`src/rtl/int_cmd_in_writer.sv`:
```
// Write-side controller for the internal command-in queue.
// Checks free slots, streams payload, then commits the header and notifies.
module int_cmd_in_writer #(
   parameter int         MAX_ACCS           = 16,
   parameter int         ACC_BITS           = $clog2(MAX_ACCS),
   parameter int         SUBQUEUE_BITS      = 6,
   parameter int         RETRY_CYCLES       = 16,
   parameter int         ENTRY_VALID_OFFSET = 63,
   parameter int         CMD_TYPE_L         = 0,
   parameter int         NUM_ARGS_OFFSET    = 8,
   parameter logic [3:0] EXEC_TASK_CODE     = 4'h1
) (
   input  logic                              clk,
   input  logic                              rstn,
   input  logic [63:0]                       inStream_TDATA,
   input  logic                              inStream_TVALID,
   output logic                              inStream_TREADY,
   input  logic [ACC_BITS-1:0]               inStream_TDEST,
   input  logic                              inStream_TLAST,
   output logic [SUBQUEUE_BITS+ACC_BITS-1:0] intCmdInQueue_addr,
   output logic                              intCmdInQueue_en,
   output logic                              intCmdInQueue_we,
   output logic [63:0]                       intCmdInQueue_din,
   input  logic [63:0]                       intCmdInQueue_dout,
   output logic [ACC_BITS-1:0]               sched_queue_nempty_address,
   output logic                              sched_queue_nempty_write,
   output logic                              len_err
);

   localparam int BO_W = $clog2(RETRY_CYCLES) + 1;

   typedef enum logic [2:0] {
      S_IDLE,
      S_CHECK,
      S_BACKOFF,
      S_WRITE,
      S_DRAIN,
      S_COMMIT,
      S_NOTIFY
   } state_t;

   state_t state, state_nxt;

   logic [63:0]              hdr;
   logic [ACC_BITS-1:0]      tgt;
   logic [5:0]               len;
   logic [5:0]               rd_k;
   logic                     chk_vld;
   logic [BO_W-1:0]          bo_cnt;
   logic [5:0]               wk;
   logic [SUBQUEUE_BITS-1:0] wr_ptr [MAX_ACCS];

   logic [SUBQUEUE_BITS-1:0] base;
   logic                     hs;
   logic                     rd_issue;
   logic                     slot_busy;
   logic                     chk_fail;
   logic                     chk_done;
   logic                     bo_done;
   logic                     wk_last;
   logic                     unused_dout;

   // Command length in slots: header plus argument pairs and fixed words.
   function automatic logic [5:0] cmd_len(
      input logic [3:0] ctype,
      input logic [3:0] nargs
   );
      logic [5:0] fixed;
      fixed   = (ctype == EXEC_TASK_CODE) ? 6'd3 : 6'd4;
      cmd_len = fixed + {1'b0, nargs, 1'b0};
   endfunction

   assign base        = wr_ptr[tgt];
   assign hs          = inStream_TVALID && inStream_TREADY;
   assign rd_issue    = (state == S_CHECK) && (rd_k < len);
   assign slot_busy   = intCmdInQueue_dout[ENTRY_VALID_OFFSET];
   assign chk_fail    = (state == S_CHECK) && chk_vld && slot_busy;
   assign chk_done    = (state == S_CHECK) && chk_vld && !slot_busy
                        && (rd_k == len);
   assign bo_done     = (bo_cnt == BO_W'(RETRY_CYCLES - 1));
   assign wk_last     = (wk == len - 6'd1);
   assign unused_dout = ^intCmdInQueue_dout;

   // State register.
   always_ff @(posedge clk) begin
      if (!rstn) begin
         state <= S_IDLE;
      end else begin
         state <= state_nxt;
      end
   end

   // Next-state logic.
   always_comb begin
      state_nxt = state;
      unique case (state)
         S_IDLE: begin
            if (inStream_TVALID) state_nxt = S_CHECK;
         end
         S_CHECK: begin
            if (chk_fail) begin
               state_nxt = S_BACKOFF;
            end else if (chk_done) begin
               state_nxt = S_WRITE;
            end
         end
         S_BACKOFF: begin
            if (bo_done) state_nxt = S_CHECK;
         end
         S_WRITE: begin
            if (hs) begin
               if (inStream_TLAST && wk_last) begin
                  state_nxt = S_COMMIT;
               end else if (inStream_TLAST) begin
                  state_nxt = S_IDLE;
               end else if (wk_last) begin
                  state_nxt = S_DRAIN;
               end
            end
         end
         S_DRAIN: begin
            if (hs && inStream_TLAST) state_nxt = S_IDLE;
         end
         S_COMMIT: state_nxt = S_NOTIFY;
         S_NOTIFY: state_nxt = S_IDLE;
         default:  state_nxt = S_IDLE;
      endcase
   end

   // Outputs; everything is held low while reset is asserted.
   always_comb begin
      inStream_TREADY            = 1'b0;
      intCmdInQueue_addr         = '0;
      intCmdInQueue_en           = 1'b0;
      intCmdInQueue_we           = 1'b0;
      intCmdInQueue_din          = '0;
      sched_queue_nempty_address = '0;
      sched_queue_nempty_write   = 1'b0;
      len_err                    = 1'b0;
      if (rstn) begin
         unique case (state)
            S_CHECK: begin
               intCmdInQueue_en   = rd_issue;
               intCmdInQueue_addr = {tgt, base + SUBQUEUE_BITS'(rd_k)};
            end
            S_WRITE: begin
               inStream_TREADY = 1'b1;
               if (hs && (wk != 6'd0)) begin
                  intCmdInQueue_en   = 1'b1;
                  intCmdInQueue_we   = 1'b1;
                  intCmdInQueue_addr = {tgt, base + SUBQUEUE_BITS'(wk)};
                  intCmdInQueue_din  = inStream_TDATA;
               end
               len_err = hs && (inStream_TLAST != wk_last);
            end
            S_DRAIN: begin
               inStream_TREADY = 1'b1;
            end
            S_COMMIT: begin
               intCmdInQueue_en   = 1'b1;
               intCmdInQueue_we   = 1'b1;
               intCmdInQueue_addr = {tgt, base};
               intCmdInQueue_din  = hdr;
               intCmdInQueue_din[ENTRY_VALID_OFFSET] = 1'b1;
            end
            S_NOTIFY: begin
               sched_queue_nempty_write   = 1'b1;
               sched_queue_nempty_address = tgt;
            end
            default: begin
            end
         endcase
      end
   end

   // Datapath: header latch, check/backoff/beat counters, write pointers.
   always_ff @(posedge clk) begin
      if (!rstn) begin
         hdr     <= '0;
         tgt     <= '0;
         len     <= '0;
         rd_k    <= '0;
         chk_vld <= 1'b0;
         bo_cnt  <= '0;
         wk      <= '0;
         for (int i = 0; i < MAX_ACCS; i++) begin
            wr_ptr[i] <= '0;
         end
      end else begin
         if (state == S_IDLE && inStream_TVALID) begin
            hdr <= inStream_TDATA;
            tgt <= inStream_TDEST;
            len <= cmd_len(inStream_TDATA[CMD_TYPE_L+:4],
                           inStream_TDATA[NUM_ARGS_OFFSET+:4]);
         end

         if (state != S_CHECK) begin
            rd_k    <= '0;
            chk_vld <= 1'b0;
         end else begin
            chk_vld <= rd_issue;
            if (rd_issue) rd_k <= rd_k + 6'd1;
         end

         if (state != S_BACKOFF) begin
            bo_cnt <= '0;
         end else begin
            bo_cnt <= bo_cnt + BO_W'(1);
         end

         if (state != S_WRITE) begin
            wk <= '0;
         end else if (hs) begin
            wk <= wk + 6'd1;
         end

         if (state == S_COMMIT) begin
            wr_ptr[tgt] <= base + SUBQUEUE_BITS'(len);
         end
      end
   end

endmodule
```
`config.mk`:
```
export PLATFORM = ihp-sg13g2
export DESIGN_NAME = int_cmd_in_writer
export DESIGN_NICKNAME = d
export VERILOG_FILES = /design/src/rtl/int_cmd_in_writer.sv
export SDC_FILE = /design/constraint.sdc
export NUM_CORES = 1
export LEC_CHECK = 0
export BUFFER_PORTS_ARGS = -buffer_cell sg13g2_buf_2
export CAP_MARGIN = 15
export CELL_PAD_IN_SITES_DETAIL_PLACEMENT = 1
export CELL_PAD_IN_SITES_GLOBAL_PLACEMENT = 1
export CORE_MARGIN = 20
export CORE_UTILIZATION = 45
export DETAILED_ROUTE_END_ITERATION = 16
export PLACE_DENSITY_LB_ADDON = 0.1
export SLEW_MARGIN = 20
export SYNTH_ARGS = -nofsm -noshare
export SYNTH_HDL_FRONTEND = slang
export SYNTH_SLANG_ARGS = --single-unit
```
`constraint.sdc`:
```
create_clock -name clk -period 2.43 [get_ports clk]
set_input_delay 0.3645 -clock clk [delete_from_list [all_inputs] [get_ports clk]]
set_output_delay 0.3645 -clock clk [all_outputs]
set_load 0.03 [all_outputs]
```
==> impl_metrics.ini <==
[routing]
drtIter0Drc = 473
via_count = 9780
firstDrtPassIters = 5
drtAntennaViolNets = 0
wl_per_cell_um = 27.64
routed_via_density = 5.821
drt-total-wl_um = 46430
drcViolationCount = 0

[cts]
clk_pin_slew_ns = 0.03
htree_levels = 5
cts_buffer_depth = 3
cts_tree = done
clock_latency_ns = 0.38
root_buffer = buf_8
hold_buffers = 0
cts_buffers = 49
cts.sinks = 194

[worst_setup_path]
crit_arrival_ns = 2.32
worstSetupEndpointType = primary output
cp_cell_sequence = mux2_1 -> mux4_1 -> a221oi_1 -> buf_2 -> o21ai_1 -> nand4_1 -> nand4_1 -> buf_2 -> buf_2 -> a21o_1 -> a22oi_1 -> a21oi_2 -> buf_2
cpPeakStageDelay_ns = 0.26
path_class = reg2out
path_buf_inv = 4
crit_slowest_cell = dfrbpq_2
crit_family = compound AO/OA/AOI/OAI gates
cp.depth = 13
r2r-end = wr_ptr[9][5]$_SDFFCE_PN0P_
r2r_cells = 15
crit_top_cell = buf_2
worst-path-max-fanout = 7
start_kind = flop
reg2reg_slack_ns = 0.18
crit_required_ns = 2.07
endpoint = intCmdInQueue_addr[5]

[die]
core_area_um2 = 42420
initial_core_util = 0.4605
rows = 54
io_pins = 219
fp.dieW_um = 248.4
nWellTaps = 0
die_y_um = 248.4
die-area_um2 = 61690

[pwr]
clkPwrFrac = 0.332
ir_drop_mv = 8.680
p_int_w = 0.007100
power_density_nw_per_um2 = 364.4
power_frac_seq = 0.535
switching_share = 0.2020
p_leak_nw = 1086
combPwrFrac = 0.133
fin_total_pwr_w = 0.008899
switchingPower_w = 0.001797

[finish]
diodes = 0
utilization = 0.5756
drive_above_1_share = 0.1512
final_common_cell = tiehi
syn2layout_area_growth_pct = 24.98
nets = 1816
mostFrequentLayoutCells = tiehi (194), dfrbpq_1 (191), buf_2 (182), nand2_1 (173), buf_1 (136)

[logic_synthesis]
ys_seq_elements = 194
postSynthAreaPerCell_um2 = 15.99
synth_ff_type = dfrbpq_1
yosysUniqueCellTypes = 32
seq_area_frac_synth = 0.4865
synthCells = 1222
ys.warnings.count = 1
syn-cell-area_um2 = 19540

[timing]
fin_crit_sh = 1.105
max_slew.worst_pin.slew_ns = 0.3997
slew_headroom = 0.8406
finalSetupViolCount = 4
fin_ws_ns = -0.2551
clock-skew-final_ns = 0.009404
fmaxAchievable_ghz = 0.3724
drv_slew = 0
rsz0062_at_grt = yes
hold_viol_final = 0
finalWorstPathRequiredPeriod_ns = 2.685
drv_fanout = 1

[grt]
grt_pass1_wl_um = 71720
grtUsagemetal2 = 0.2626
use_metal4 = 0.001558
gr-total-overflow = 0
busiest_layer = Metal2
grt_usage = 0.09938
grt_antenna_before_repair = 0
grt_pass1_vias = 10230
grt_start_max_net_pins = 17
metal3_usage = 0.1464

[min_path]
hold_path_class = in2reg
min_from = inStream_TDATA[25]

[place]
numPortBuffers = 155
dpl.hpwl_um = 36560
place_congestion = 0.5474

[run_status]
run_status = finished with violations
violations = fanout limit, setup timing

[job]
maxCapViolations = 0
cell type report:
cell class / count / area (um^2)
Clock buffer: 49 / 1504
Clock inverter: 2 / 10.89
Inverter: 86 / 468.1
Multi-Input combinational cell: 826 / 8647
Tie cell: 194 / 1408
Sequential cell: 194 / 9509
Fill cell: 2891 / 18010
Timing Repair Buffer: 329 / 2870
cells in the mapped netlist (3+ instances only):
cell / n / share of area
dfrbpq_1: 194 / 0.49
nand3b_1: 5 / 0.0033
and3_1: 3 / 0.0020
a21oi_1: 94 / 0.044
nand2b_1: 14 / 0.0065
nor3_1: 13 / 0.0060
a21o_1: 5 / 0.0033
and4_1: 5 / 0.0037
nand3_1: 106 / 0.049
nor2_1: 53 / 0.020
mux2_1: 17 / 0.016
nand2_1: 175 / 0.065
a22oi_1: 69 / 0.038
inv_1: 86 / 0.024
o21ai_1: 117 / 0.054
mux4_1: 28 / 0.055
nor2b_1: 18 / 0.0084
a221oi_1: 11 / 0.0082
buf_1: 108 / 0.040
nand4_1: 11 / 0.0061
xor2_1: 13 / 0.0097
xnor2_1: 37 / 0.027
nor4_1: 4 / 0.0022
buf_2: 3 / 0.0014
and2_1: 23 / 0.011
tightest hold or removal path: cells and delay by family:
kind	cells	cell delay, ns
AOI/OAI and AO/OA	1	0.05
buffers and inverters	1	0.06
and+or+nand+nor	1	0.03
power groups by stage:
stage / Sequential, W / Combinational (W) / Clock, W
after CTS: 0.00476 / 0.00117 / 0.00299
after global placement: 0.00479 / 0.00113 / 0
after global routing: 0.00478 / 0.00130 / 0.00311
after floorplan: 0.00472 / 0.000870 / 0
after detailed placement: 0.00480 / 0.00115 / 0
final: 0.00476 / 0.00118 / 0.00296
registers in the layout, indices dropped and copies added, names as in the netlist, named ones only:
| signal | flops |
|---|---|
| hdr | 63 |
| len | 6 |
| rd_k | 6 |
| wr_ptr | 96 |
| wk | 6 |
| bo_cnt | 5 |
| chk_vld | 1 |
| tgt | 4 |
| state | 3 |
how the worst min path moves through the flow:
stage | end | slack (ns) | depth (start not counted)
6_report | hdr[25]$_SDFFE_PN0P_ | 0.17 | 3
5_1_grt | hdr[18]$_SDFFE_PN0P_ | 0.14 | 3
4_1_cts | hdr[26]$_SDFFE_PN0P_ | 0.14 | 3
3_5_place_dp | wr_ptr[14][3]$_SDFFCE_PN0P_ | 0.29 | 2
3_3_place_gp | wr_ptr[1][5]$_SDFFCE_PN0P_ | 0.28 | 2
2_1_floorplan | wr_ptr[12][5]$_SDFFCE_PN0P_ | 0.27 | 2
repair_timing:
action | 4_1_cts | 5_1_grt
setup endpoints to repair | 5 | 89
pin swaps | 8 | 8
hold endpoints to repair | 0 | 0
setup buffers | 11 | 7
resized for setup | 8 | 16
stage by stage:
stage	std cells	instance area, um^2	hold slack (ns)	setup slack, ns	setup TNS [ns]
detailed placement	1611	22670	0.2868	-0.09004	-0.1143
CTS	1673	24310	0.1409	-0.2823	-0.8417
floorplan	1415	20940	0.2716	0.05625	0
global placement	1611	22670	0.2814	0.01805	0
finish	1680	24420	0.1703	-0.2551	-0.7239
global route	1680	24420	0.1384	-0.4318	-1.499
per-layer routing:
layer / vias up / wire [um]
Metal1: 5104 / -
Metal2: 4508 / 26440
Metal3: 168 / 19090
Metal4: 0 / 902
Metal5: - / 0
cell families after synthesis:
logic type	Yosys count	synth area share
AOI/OAI and AO/OA	297	0.1485
xor gates and xnor gates	50	0.03715
buffers and inverters	201	0.07208
DFF	194	0.4865
muxes	45	0.07040
other	1	0.0003715
and+or+nand+nor	434	0.1850
(Power assumes the default switching activity.)
